**src/rtl/fault_pkg.sv**
```systemverilog
// Shared state encoding and default tuning constants for the voltage-fault response path.
package fault_pkg;

  typedef enum logic [1:0] {
    ST_MONITOR = 2'd0,
    ST_ALERT   = 2'd1,
    ST_HOLDOFF = 2'd2,
    ST_LOCKOUT = 2'd3
  } fault_state_e;

  localparam int unsigned DEF_DEBOUNCE_CYCLES = 4;
  localparam int unsigned DEF_HOLDOFF_CYCLES  = 64;
  localparam int unsigned DEF_MAX_FAULTS      = 3;
  localparam int unsigned DEF_CNT_W           = 8;

endpackage

```
**src/rtl/fault_timer.sv**
```systemverilog
// Saturating up-counter with synchronous clear; tc_o flags that the next enabled
// increment will land exactly on TC_VALUE, so the caller can act on that same edge.
module fault_timer #(
  parameter int unsigned TC_VALUE = 1
) (
  input  logic clk,
  input  logic rst,
  input  logic clr_i,
  input  logic en_i,
  output logic tc_o
);

  localparam int unsigned W = (TC_VALUE < 1) ? 1 : $clog2(TC_VALUE + 1);
  localparam logic [W-1:0] SAT_VAL  = W'(TC_VALUE);
  localparam logic [W-1:0] LAST_VAL = W'(TC_VALUE - 1);

  logic [W-1:0] count_q;
  logic [W-1:0] count_d;

  always_comb begin
    count_d = count_q;
    if (clr_i) begin
      count_d = '0;
    end else if (en_i && (count_q != SAT_VAL)) begin
      count_d = count_q + 1'b1;
    end
  end

  always_ff @(posedge clk or posedge rst) begin
    if (rst) begin
      count_q <= '0;
    end else begin
      count_q <= count_d;
    end
  end

  assign tc_o = (count_q == LAST_VAL);

endmodule

```
**src/rtl/fault_response_ctrl.sv**
```systemverilog
// Debounces the detector's fault flag, interrupts the core, holds it in safe mode
// until acknowledged and clean, and escalates repeated episodes to a sticky lockout.
module fault_response_ctrl
  import fault_pkg::*;
#(
  parameter int unsigned DEBOUNCE_CYCLES = DEF_DEBOUNCE_CYCLES,
  parameter int unsigned HOLDOFF_CYCLES  = DEF_HOLDOFF_CYCLES,
  parameter int unsigned MAX_FAULTS      = DEF_MAX_FAULTS,
  parameter int unsigned CNT_W           = DEF_CNT_W
) (
  input  logic             clk,
  input  logic             reset,
  input  logic             fault_in,
  input  logic             irq_ack,
  input  logic             clear_lockout,
  output logic             fault_irq,
  output logic             safe_mode,
  output logic             lockout,
  output logic             fault_latched,
  output logic [CNT_W-1:0] fault_count,
  output logic [1:0]       state_o
);

  localparam logic [CNT_W-1:0] CNT_MAX = '1;

  fault_state_e     state_q, state_d;
  logic             fault_irq_q, safe_mode_q, lockout_q, fault_latched_q;
  logic             fault_latched_d;
  logic [CNT_W-1:0] fault_count_q, fault_count_d;
  logic [CNT_W-1:0] retry_q, retry_d;

  logic qual_clr, qual_en, qual_tc;
  logic tmr_clr, tmr_en, tmr_tc;
  logic qualify, clean_hit, lock_due;

  fault_timer #(.TC_VALUE(DEBOUNCE_CYCLES)) u_qual_cnt (
    .clk  (clk),
    .rst  (reset),
    .clr_i(qual_clr),
    .en_i (qual_en),
    .tc_o (qual_tc)
  );

  // Shared between the MONITOR clean window and the HOLDOFF window; the FSM
  // clears it on every path into either state, so the two uses never overlap.
  fault_timer #(.TC_VALUE(HOLDOFF_CYCLES)) u_clean_tmr (
    .clk  (clk),
    .rst  (reset),
    .clr_i(tmr_clr),
    .en_i (tmr_en),
    .tc_o (tmr_tc)
  );

  assign lock_due = (MAX_FAULTS != 0) && (32'(retry_q) >= MAX_FAULTS);

  always_comb begin
    state_d         = state_q;
    qual_en         = 1'b0;
    qual_clr        = 1'b1;
    tmr_en          = 1'b0;
    tmr_clr         = 1'b1;
    qualify         = 1'b0;
    clean_hit       = 1'b0;
    fault_latched_d = fault_latched_q;
    fault_count_d   = fault_count_q;
    retry_d         = retry_q;

    unique case (state_q)
      ST_MONITOR: begin
        qual_en   = fault_in;
        qual_clr  = !fault_in;
        tmr_en    = !fault_in;
        tmr_clr   = fault_in;
        qualify   = fault_in && qual_tc;
        clean_hit = !fault_in && tmr_tc;
        if (qualify) begin
          state_d  = ST_ALERT;
          qual_clr = 1'b1;
        end
      end
      ST_ALERT: begin
        if (irq_ack) begin
          state_d = lock_due ? ST_LOCKOUT : ST_HOLDOFF;
        end
      end
      ST_HOLDOFF: begin
        tmr_en  = !fault_in;
        tmr_clr = fault_in;
        if (!fault_in && tmr_tc) begin
          state_d = ST_MONITOR;
          tmr_clr = 1'b1;
        end
      end
      ST_LOCKOUT: begin
        if (clear_lockout) begin
          state_d = ST_MONITOR;
        end
      end
      default: state_d = ST_MONITOR;
    endcase

    if (clear_lockout || clean_hit) begin
      retry_d = '0;
    end
    if (clear_lockout) begin
      fault_latched_d = 1'b0;
    end
    // A qualifying episode on the same edge as a software clear still counts.
    if (qualify) begin
      fault_latched_d = 1'b1;
      if (retry_d != CNT_MAX) begin
        retry_d = retry_d + 1'b1;
      end
      if (fault_count_q != CNT_MAX) begin
        fault_count_d = fault_count_q + 1'b1;
      end
    end
  end

  always_ff @(posedge clk or posedge reset) begin
    if (reset) begin
      state_q         <= ST_MONITOR;
      fault_irq_q     <= 1'b0;
      safe_mode_q     <= 1'b0;
      lockout_q       <= 1'b0;
      fault_latched_q <= 1'b0;
      fault_count_q   <= '0;
      retry_q         <= '0;
    end else begin
      state_q         <= state_d;
      fault_irq_q     <= (state_d == ST_ALERT);
      safe_mode_q     <= (state_d != ST_MONITOR);
      lockout_q       <= (state_d == ST_LOCKOUT);
      fault_latched_q <= fault_latched_d;
      fault_count_q   <= fault_count_d;
      retry_q         <= retry_d;
    end
  end

  assign fault_irq     = fault_irq_q;
  assign safe_mode     = safe_mode_q;
  assign lockout       = lockout_q;
  assign fault_latched = fault_latched_q;
  assign fault_count   = fault_count_q;
  assign state_o       = state_q;

endmodule

```
**config.mk**
```make
export PLATFORM = ihp-sg13g2
export DESIGN_NAME = fault_response_ctrl
export DESIGN_NICKNAME = d
export VERILOG_FILES = /design/src/rtl/fault_pkg.sv /design/src/rtl/fault_timer.sv /design/src/rtl/fault_response_ctrl.sv
export SDC_FILE = /design/constraint.sdc
export NUM_CORES = 1
export LEC_CHECK = 0
export BUFFER_PORTS_ARGS = -buffer_cell sg13g2_buf_1
export CORE_UTILIZATION = 40
export CTS_BUF_LIST = sg13g2_buf_8 sg13g2_buf_16
export DETAILED_ROUTE_END_ITERATION = 10
export PLACE_DENSITY = 0.62
export SYNTH_ARGS = -nofsm -noshare
export SYNTH_HDL_FRONTEND = slang
export SYNTH_SLANG_ARGS = --single-unit
export TNS_END_PERCENT = 10
```
**constraint.sdc**
```tcl
create_clock -name clk -period 2.34 [get_ports clk]
set_input_delay 0 -clock clk [delete_from_list [all_inputs] [get_ports clk]]
set_output_delay 0 -clock clk [all_outputs]
set_load 0.01 [all_outputs]
```
======== After elaboration in Yosys (flattened, before gate mapping) ========
Cells that the tools add are included.
operators by class
  add/subtract/negate cells ............... 4
  $lt $le $gt $ge ......................... 1
  equal/unequal tests ..................... 11
  multiplexer cells ....................... 23
  reduce and logical (&&, ||, !) cells .... 13
operators with widths
  cell                                                                   count
  8-bit two-way mux                                                      3
  8-bit by 1-bit adder with 8-bit output, second input constant          2
  8-bit inequality test, second input constant                           2
  7-bit two-way mux                                                      2
  1-bit two-way mux                                                      10
  8-bit by 2-bit >= comparator with 1-bit output, second input constant  1
  2-bit two-way mux                                                      4
  2-bit case mux with 4 select lines                                     1
  2-bit nonzero test                                                     4
  7-bit by 1-bit adder with 7-bit output, second input constant          1
  7-bit by 6-bit == test with 1-bit output, second input constant        1
  7-bit inequality test, second input constant                           1
  2-bit == test, second input constant                                   3
  3-bit two-way mux                                                      2
  2-bit by 1-bit == test with 1-bit output, second input constant        2
  1-bit logical AND                                                      4
  3-bit by 1-bit adder with 3-bit output, second input constant          1
  3-bit by 2-bit == test with 1-bit output, second input constant        1
  3-bit inequality test, second input constant                           1
  2-bit logical NOT                                                      1
  1-bit case mux with 2 select lines                                     1
  2-bit AND reduction                                                    1
  2-bit OR reduction                                                     1
  1-bit logical NOT                                                      1
  1-bit logical OR                                                       1
storage, ports and cells
  register bits after elaboration ......... 32
  input bits .............................. 5
  output and inout port bits .............. 14
  word-level logic and storage cells ...... 61

======== Depth between registers and ports, before layout ========
Gate-level depths: netlist (run 1).
  depth after elaboration ................. 8
  depth in mapped cells ................... 6
  depth with buffers taken out ............ 5

======== Hierarchy ========
A second synthesis (run 1) with hierarchy kept.
unflattened totals
  cells, all modules ...................... 175
  area, all modules ....................... 2,939.3 um2
by module, submodules not included
  module                      instances  cells an instance  area each (um2)
  fault_response_ctrl         1          120                2,023.1
  fault_timer at u_clean_tmr  1          39                 649.6
  fault_timer at u_qual_cnt   1          16                 266.7

======== Least setup slack after synthesis (run 1) ========
Ideal clock, no wire load.
  path type ............................... reg-to-reg
  start point ............................. reg state_q[1] (netlist: state_o[1])
  end point ............................... reg retry_q[5]
  setup time .............................. 123 ps
  arrival time ............................ 943 ps
  data required time ...................... 2,217 ps
  setup slack ............................. 1,274 ps
  stages on the path, launching flop included .. 5
  period minus slack after synthesis ...... 1,066 ps
  cells stage by stage .................... dfrbpq_1 > nand2b_2 > nor4_2 > and4_1 > nor3_1
on the way
  cells in the longest elaborated chain, start to end .. 7
  elaborated cells between the ends (all ways) .. 9
ends and longest elaborated chain
  item                                                                                    line                                                    RTL
  start: declaration                                                                      fault_response_ctrl.sv:26                               fault_state_e state_q, state_d;
  start signal: assignment                                                                fault_response_ctrl.sv:130                              state_q <= state_d;
  2-bit logical NOT *                                                                     fault_response_ctrl.sv:68                               unique case (state_q)
  1-bit two-way mux                                                                       fault_response_ctrl.sv:68
  1-bit logical OR                                                                        fault_response_ctrl.sv:102                              if (clear_lockout || clean_hit) begin
  8-bit two-way mux                                                                       fault_response_ctrl.sv:102
  8-bit by 1-bit adder with 8-bit output / 8-bit inequality test (equally long branches)  fault_response_ctrl.sv:112, fault_response_ctrl.sv:111
  8-bit two-way mux                                                                       fault_response_ctrl.sv:111                              if (retry_d != CNT_MAX) begin
  8-bit two-way mux *                                                                     fault_response_ctrl.sv:109                              if (qualify) begin
  net retry_d[5]                                                                          fault_response_ctrl.sv:30                               logic [CNT_W-1:0] retry_q, retry_d;
  end signal: assignment                                                                  fault_response_ctrl.sv:136                              retry_q <= retry_d;
  end: declaration                                                                        fault_response_ctrl.sv:30
The timed path passes the listed nets; every way through them passes the cells marked *.
A chain may end at the register's enable or synchronous reset.

======== Worst setup path in the final report (run 1) ========
  start point ............................. reg state_q[1] (netlist: state_o[1])
  end point ............................... reg fault_count_q[6] (netlist: fault_count[6])
on the way
  cells in the longest elaborated chain, start to end .. 3
ends and longest elaborated chain
  item                           line                        RTL
  2-bit logical NOT              fault_response_ctrl.sv:68
  1-bit two-way mux              fault_response_ctrl.sv:68
  2-bit AND reduction (no line)  --
  end signal: assignment         fault_response_ctrl.sv:135  fault_count_q <= fault_count_d;
  end: declaration               fault_response_ctrl.sv:29   logic [CNT_W-1:0] fault_count_q, fault_count_d;
No other way between the ends.

==> run summary, run 1 <==
final hold vios: 0
Pins Over Slew Limit: 0
dpl hpwl: 3.22 mm
Initial Utilization: 42.6%
Post-Route Skew: 0.00206 ns
largest net degree at the start of global routing: 9
total grt overflow: 0
Finish-stage setup viols: 0
CP startpoint kind: flip-flop
RSZ-0062 raised after global routing: no
diodes inserted: 0
routability congestion estimate: 0.474
hold depth: 3
first-pass GRT wire length: 7.24 mm
Synth Warn #: 1
CP bufs+invs: 1
vias per cell: 6.36
Area Overhead vs Synth: 13.1%
drt first pass iters: 4
chip height: 119 um
synth top area cells: dfrbpq_1 56%, xnor2_1 5.2%, and4_1 3.6%
cts repair resizes: 0
Total Routed Length: 4.28 mm
Post-CTS Setup Inserts: 0
Worst Setup End Kind: flip-flop
Tot Pwr: 1380 uW
Clock Tree Buf Depth: 2
worst vdd ir: 2450 uV
Top delay family on crit path: simple AND/OR/NAND/NOR gates
CTS Sinks: 32
Max H-tree Level: 3
Max Cap Viol: 0
syn_nets: 157
I/O Pins: 19
cts bufs inserted: 9
hold buffers post-CTS: 0
Root Buffer: buf_8
Tapcells: 0
post-synthesis average cell area: 18.5 um2
antenna viol nets, final: 0
top cell type by total area after synthesis: dfrbpq_1
Finished Core Util: 48.1%
max incr delay on CP: 0.23 ns
Hold Path Origin: fault_in
flops & latches, synth: 32
Synth Instances: 152
DIE WIDTH: 119 um
count leader, synth: dfrbpq_1
final worst-path cycle share: 57.2%
Layout Nets: 190
worst reg-to-reg path cell count: 5
launch instance of the worst register-to-register path: state_o[1]
# rows: 21
Overall Global Routing Usage: 4.67%
CTS tree: done
CORE AREA: 0.00659 mm2
mapped cell area: 0.00281 mm2
pins over their fanout limit: 0
f_max: 747 MHz
clock latency on the worst-skew pair: 0.17 ns
top post-synthesis cells by count: 32 x dfrbpq_1, 13 x nor2_1, 12 x nand2_1
vias in the first global route: 1204
die area: 0.0141 mm2
placed cell areas: 0.00296 mm2
slack of the worst reg-to-reg path: 1.00 ns
worst-margin pin slew: 0.389 ns
DR WL/cell: 23.4 um
register area share after synthesis: 55.9%
share of post-route cells with drive strength above 1: 7.65%
clock slew at reported path FFs: 0.02 ns
residual DRC count: 0
cells along the critical path: nand2b_2 -> nor4_2 -> buf_1 -> and4_1 -> mux2_1
min cycle time layout: 1.34 ns
run status: finished clean
input/output buffers: 18
post-route cell area: 0.00317 mm2
Synth top area share: 55.9%
1st-iter DRT viols: 55
Pwr Density: 436 mW/mm2
Slowest-stage cell, CP: dfrbpq_1
CP Class: reg -> reg
setup_tns: 0 ns
Via Count: 1163
post-synth cell types: 29
hold crit path type: in -> reg
Hold Path End: u_qual_cnt.count_q[1]
leak pwr: 0.226 uW
FF-to-FF End: fault_count[6]
slew margin rel.: 84.5%
Main synth FF type: dfrbpq_1
antenna violations before repair: 0
worst endpoint required time: 2.39 ns
worst-path fanout max: 8
WP data arrival: 1.39 ns
[per-stage QoR]
step	cells	hold WS (ns)	setup WS, ns
2_1_floorplan	152	0.129	1.27
4_1_cts	183	0.0891	0.996
3_3_place_gp	174	0.240	1.06
6_report	183	0.0887	1.00
5_1_grt	183	0.116	0.886
3_5_place_dp	174	0.238	1.01
[registers in the layout, indices dropped and copies added, names as in the netlist]
signal               cells
fault_count              8
fault_irq                1
fault_latched            1
lockout                  1
retry_q                  8
safe_mode                1
state_o                  2
u_clean_tmr.count_q      7
u_qual_cnt.count_q       3
[routing by layer]
| metal | global-route usage (%) | wire (um) | vias up |
|---|---|---|---|
| Metal5 | 0 | 0 | - |
| Metal2 | 11.7 | 2220 | 538 |
| Metal3 | 7.47 | 2050 | 4 |
| Metal4 | 0 | 8 | 0 |
| Metal1 | - | - | 621 |
[power by group]
| part | internal, uW | switching, uW |
|---|---|---|
| combinational | 48.5 | 59.1 |
| clock | 281 | 147 |
| sequential | 814 | 33.7 |
| total | 1140 | 240 |
[cell usage in the layout (no fill, tap or decap), types with 3 or more instances in the layout]
cell type and n:
and2_1 4, nor2b_1 3, nor2_1 13, dfrbpq_1 32
nor3_1 7, xor2_1 4, buf_8 9, buf_1 25
inv_1 6, xnor2_1 10, and4_1 7, a21oi_1 8
nand2b_1 6, nand4_1 6, nand3_1 6, nor4_1 5
nand2_1 12, or2_1 3
[how the worst max path moves through the flow]
| stage | from | endpoint | slack [ns] | depth (start not counted) |
|---|---|---|---|---|
| floorplan | state_o[1] | retry_q[5] | 1.27 | 4 |
| global placement | state_o[1] | fault_count[6] | 1.06 | 5 |
| detailed placement | state_o[1] | fault_count[6] | 1.01 | 5 |
| CTS | state_o[1] | fault_count[6] | 1.0 | 5 |
| global route | state_o[1] | fault_count[6] | 0.89 | 5 |
| finish | state_o[1] | fault_count[6] | 1.00 | 5 |
[kinds of logic after synthesis]
kind of cell,after synthesis,share of synthesized area [%]
flip-flops,32,55.9
XOR/XNOR,14,7.24
multiplexers,2,1.29
AO/OA/AOI/OAI,14,4.91
AND/OR/NAND/NOR,81,28.6
buffers and inverters,9,2.07
[worst min-delay path, delay by kind of cell]
family                 cells  cell delay, ns
buffers and inverters      1            0.08
AND/OR/NAND/NOR            2            0.14
[layout make-up]
cell class | instances | area (um2)
clock buffer | 9 | 212
inverter | 6 | 32.7
fill | 395 | 3420
multi-input combinational | 111 | 1180
timing repair buffer | 25 | 181
sequential | 32 | 1570
No activity file was read; power rests on OpenSTA's default activity.
==> inputs of run 2 (changes only) <==
- ABC_AREA: unset -> 1
- clock period: 2.34 -> 1.35 ns (I/O delays scaled with it)
==> run 2 against run 1 <==
Total power up 75%. Clock skew hardly changed. Combinational power grew 110%. Critical endpoint is now fault_count[3]. Largest power group unchanged. Highest routed layer unchanged.
==> run summary, run 2 <==
run status: finished clean
f_max: 798 MHz
input/output buffers: 18
FF-to-FF End: fault_count[3]
slack of the worst reg-to-reg path: 0.1 ns
residual DRC count: 0
Max Cap Viol: 0
top cell type by total area after synthesis: dfrbpq_1
worst reg-to-reg path cell count: 10
chip height: 117 um
Max H-tree Level: 3
WP data arrival: 1.29 ns
worst vdd ir: 4540 uV
count leader, synth: dfrbpq_1
Seq pwr share: 60.1%
die area: 0.0138 mm2
Synth top area share: 57.8%
clock power share: 30.4%
CTS tree: done
RSZ-0062 raised after global routing: yes
worst endpoint required time: 1.39 ns
Via Count: 1212
register area share after synthesis: 57.8%
Layout Cells excl Fill: 214
share of post-route cells with drive strength above 1: 14.5%
I/O Pins: 19
final hold vios: 0
drt first pass iters: 4
Finish-stage setup viols: 0
Layout Nets: 221
Final WS setup: 0.0962 ns
critical path launch point: fault_count[0]
Worst Setup End Kind: flip-flop
mapped cell area: 0.00271 mm2
CP Class: reg -> reg
switching pwr: 436 uW
Overall Global Routing Usage: 4.82%
Hold Path Origin: fault_in
Fillers: 383
post-placement cell count: 201
CTS Sinks: 32
Pwr Density: 748 mW/mm2
worst-path fanout max: 3
Clock Tree Buf Depth: 2
total grt overflow: 0
Initial Utilization: 41.6%
post-synth cell types: 24
DIE WIDTH: 117 um
final hold slack: 0.0720 ns
clock latency on the worst-skew pair: 0.17 ns
routability congestion estimate: 0.438
cts bufs inserted: 9
hold buffers post-CTS: 0
Tapcells: 0
top post-synthesis cells by count: 32 x dfrbpq_1, 28 x inv_1, 21 x nand2_1
vias per cell: 5.66
DR WL/cell: 20.3 um
slew margin rel.: 89.3%
post-synthesis average cell area: 16.2 um2
Post-Route Skew: 0.00189 ns
Total Routed Length: 4.34 mm
syn_nets: 172
commonest non-fill, non-tap cell in the layout: buf_1
CP startpoint kind: flip-flop
vias in the first global route: 1282
Pins Over Slew Limit: 0
min cycle time layout: 1.25 ns
Synth Warn #: 1
largest net degree at the start of global routing: 9
diodes inserted: 0
worst-margin pin slew: 0.269 ns
antenna violations before repair: 0
Area Overhead vs Synth: 19.4%
antenna viol nets, final: 0
Comb power frac: 9.5%
Synth Instances: 167
Int Power: 1980 uW
Main synth FF type: dfrbpq_1
hold crit path type: in -> reg
Switching Fraction: 18.0%
final worst-path cycle share: 92.9%
1st-iter DRT viols: 38
Placement Setup Slack: -0.0216 ns
clock slew at reported path FFs: 0.02 ns
Root Buffer: buf_8
launch instance of the worst register-to-register path: fault_count[0]
leak pwr: 0.220 uW
pins over their fanout limit: 0
CP endpoint: fault_count[3]
# rows: 21
first-pass GRT wire length: 7.28 mm
commonest cells after routing, fill and taps aside: 37 x buf_1, 31 x dfrbpq_1, 26 x inv_1, 21 x nand2_1, 14 x o21ai_1
dpl hpwl: 3.37 mm
synth top area cells: dfrbpq_1 58%, inv_1 5.6%, nand2_1 5.6%
Tot Pwr: 2420 uW
CORE AREA: 0.00652 mm2
flops & latches, synth: 32
## run 2: cell count changes in the layout (fill, tap and decap cells not counted), moves of 5 or more
| cell | before | now |
|---|---|---|
| buf_1 | 25 | 37 |
| o21ai_1 | 2 | 14 |
| nand2b_1 | 6 | 0 |
| inv_1 | 6 | 26 |
| nor3_2 | 0 | 5 |
| and4_1 | 7 | 0 |
| nand2_1 | 12 | 21 |
| xnor2_1 | 10 | 4 |
## run 2: kinds of logic (layout without fill, tap and decap cells)
family	after synthesis	count (layout)	synth area share, %
compound gates	21	21	7.22
flops	32	32	57.8
buf+inv	31	78	6.62
xor+xnor	5	5	2.68
simple gates	78	78	25.7
## run 2: layer usage
layer / up-vias / wire, um / global-route usage (%)
Metal1: 662 / - / -
Metal4: 0 / 79 / 0
Metal5: - / 0 / 0
Metal2: 534 / 2630 / 13.6
Metal3: 16 / 1630 / 6.55
## run 2: layout make-up
| cell class | instances | area (um2) | area share, % |
|---|---|---|---|
| inverter | 30 | 174 | 5.38 |
| multi-input combinational | 104 | 991 | 30.6 |
| sequential | 32 | 1570 | 48.5 |
| timing repair buffer | 39 | 292 | 9.02 |
| clock buffer | 9 | 212 | 6.55 |
## run 2: critical path, stage by stage, from the launching register on
cell	delay [ns]
dfrbpq_2	0.20
inv_2	0.05
nor3_2	0.11
nand4_1	0.18
nor2_2	0.10
inv_2	0.06
o21ai_1	0.13
buf_1	0.11
nor3_2	0.05
nand2_1	0.05
xnor2_1	0.09
## run 2: timing repair
action / 4_1_cts / 5_1_grt
gates resized for setup: 2 / 5
pin swaps: 3 / 4
setup endpoints to repair: 5 / 13
setup buffers: 1 / 3
## run 2: power by group through the flow
stage	clock (uW)	sequential [uW]	combinational, uW
floorplan	0	1470	117
global placement	0	1450	218
detailed placement	0	1460	223
CTS	754	1450	232
global route	795	1460	262
finish	737	1450	229
## run 2: how the worst min path moves through the flow
stage                                        to  cells after the start
after floorplan           u_qual_cnt.count_q[0]                      2
after global placement                  lockout                      1
after detailed placement              safe_mode                      1
after CTS                 u_qual_cnt.count_q[1]                      3
after global routing      u_qual_cnt.count_q[2]                      3
final                     u_qual_cnt.count_q[1]                      3
## run 2: through the flow
| stage | utilization (%) | cell area [um2] | TNS, ns |
|---|---|---|---|
| global placement | 45.4 | 2960 | 0 |
| detailed placement | 45.4 | 2960 | -0.0418 |
| global route | 49.7 | 3240 | -0.0118 |
| finish | 49.7 | 3240 | 0 |
| CTS | 48.9 | 3190 | 0 |
| floorplan | - | 2710 | 0 |
==> inputs of run 3 (changes only) <==
- BUFFER_PORTS_ARGS: -buffer_cell sg13g2_buf_1 -> -buffer_cell sg13g2_buf_2
- REMOVE_ABC_BUFFERS: unset -> 1
==> run 3 against run 2 <==
Total power increased by 0.67%. Via count is essentially flat. Core utilization is 1.2 points higher. Die area unchanged. Sequential power is essentially flat. First-iteration DRC count is 2.6% higher. Worst hold slack got worse by 0.0042 ns. Sequential cell count did not move. Count of clock-buffer cells in the layout is the same. Non-clock buffer count is 7 higher. Critical path depth grew 1. Clock power is 1% lower. Largest power group unchanged.
==> run summary, run 3 (synthesis gave the netlist of run 2 again) <==
wire length on Metal4: 25 um
hold crit path type: in -> reg
Finish-stage setup viols: 0
total grt overflow: 0
worst-margin pin slew: 0.287 ns
Metal3 WL: 1.58 mm
die area: 0.0138 mm2
Finished Core Util: 50.9%
commonest cells after routing, fill and taps aside: 29 x dfrbpq_1, 27 x inv_1, 25 x buf_1, 21 x nand2_1, 20 x buf_2
Worst Setup End Kind: flip-flop
slew margin rel.: 88.6%
chip height: 117 um
Metal2 Wirelength: 2.83 mm
worst endpoint required time: 1.39 ns
residual DRC count: 0
first-pass GRT wire length: 6.90 mm
cts bufs inserted: 9
max incr delay on CP: 0.19 ns
Pwr Density: 735 mW/mm2
CTS Sinks: 32
WP data arrival: 1.33 ns
CP Class: reg -> reg
cells along the critical path: nand2_2 -> nor2b_2 -> nand3_1 -> nor3_2 -> nand3_1 -> nand2_2 -> buf_2 -> nor2b_2 -> nand3_1 -> buf_4 -> nand3_1
I/O Pins: 19
CORE AREA: 0.00652 mm2
Placement Setup Slack: -0.00811 ns
DIE WIDTH: 117 um
antenna viol nets, final: 0
drt first pass iters: 4
DR WL/cell: 20.0 um
worst vdd ir: 4940 uV
final hold vios: 0
Area Overhead vs Synth: 22.2%
share of post-route cells with drive strength above 1: 22.2%
dpl hpwl: 3.30 mm
leak pwr: 0.215 uW
hold buffers post-CTS: 0
Tapcells: 0
antenna violations before repair: 0
Initial Utilization: 41.6%
# rows: 21
CTS tree: done
Layout Nets: 228
largest net degree at the start of global routing: 9
Max H-tree Level: 3
clock slew at reported path FFs: 0.02 ns
RSZ-0062 raised after global routing: yes
worst-path fanout max: 7
pins over their fanout limit: 0
clock latency on the worst-skew pair: 0.16 ns
input/output buffers: 18
Overall Global Routing Usage: 4.63%
final worst-path cycle share: 95.9%
Layout Cells excl Fill: 221
routability congestion estimate: 0.436
run status: finished clean
placed cell areas: 0.00295 mm2
min cycle time layout: 1.29 ns
vias in the first global route: 1184
f_max: 773 MHz
diodes inserted: 0
vias per cell: 5.48
CP startpoint kind: flip-flop
Total Routed Length: 4.43 mm
post-route cell area: 0.00331 mm2
Post-Route Skew: 0.000660 ns
cell mode on critical path: nand3_1
commonest non-fill, non-tap cell in the layout: dfrbpq_1
Max Cap Viol: 0
Pins Over Slew Limit: 0
post-placement cell count: 196
Final WS setup: 0.0556 ns
1st-iter DRT viols: 39
Tot Pwr: 2440 uW
Via Count: 1211
Clock Tree Buf Depth: 2
Slowest-stage cell, CP: dfrbpq_2
Root Buffer: buf_8
-- run 3: changes by cell type in the layout (fill, tap and decap cells not counted), sizes merged --
cell  previous run  this run
buf             48        55
-- run 3: stage by stage --
step	hold slack, ns	setup TNS [ns]
after global routing	0.0786	-0.117
after detailed placement	0.212	-0.00811
after global placement	0.210	0
final	0.0678	0
after CTS	0.0336	0
after floorplan	0.106	0
-- run 3: cell type report --
| type | count | area (um2) |
|---|---|---|
| Fill cell | 386 | 3200 |
| Multi-Input combinational cell | 104 | 980 |
| Clock buffer | 9 | 212 |
| Sequential cell | 32 | 1570 |
| Timing Repair Buffer | 46 | 377 |
| Inverter | 30 | 172 |
-- run 3: repair_timing --
action / 4_1_cts / 5_1_grt
hold endpoints to repair: 0 / 0
setup buffers: 1 / 15
pin swaps: 1 / 10
setup endpoints to repair: 1 / 13
resized for setup: 0 / 7
-- run 3: worst paths after layout --
check,startpoint,endpoint,slack (ns),cells past startpoint
worst max register to register,u_clean_tmr.count_q[0],retry_q[6],0.06,11
max in group asynchronous,reset,retry_q[2],0.93,3
worst min-delay path,fault_in,u_clean_tmr.count_q[5],0.07,4
worst min register to register,u_clean_tmr.count_q[0],u_clean_tmr.count_q[0],0.27,1
min in group asynchronous,reset,fault_latched,0.12,2
worst max-delay path,u_clean_tmr.count_q[0],retry_q[6],0.06,11
-- run 3: worst max-delay path: cells and delay by family, from the launching register on --
kind,cells,cell delay [ns]
simple gates,9,0.78
buf+inv,2,0.21
flops,1,0.19
-- run 3: where the power goes --
group / switching (uW) / internal (uW)
Sequential: 43.0 / 1410
Combinational: 145 / 108
Clock: 242 / 487
Total: 430 / 2010
-- run 3: layer usage --
| layer | global-route usage [%] | vias to the layer above | share of wire, % |
|---|---|---|---|
| Metal1 | - | 678 | - |
| Metal2 | 12.7 | 527 | 64 |
| Metal3 | 6.61 | 6 | 36 |
| Metal4 | 0 | 0 | 0.56 |
| Metal5 | 0 | - | 0 |
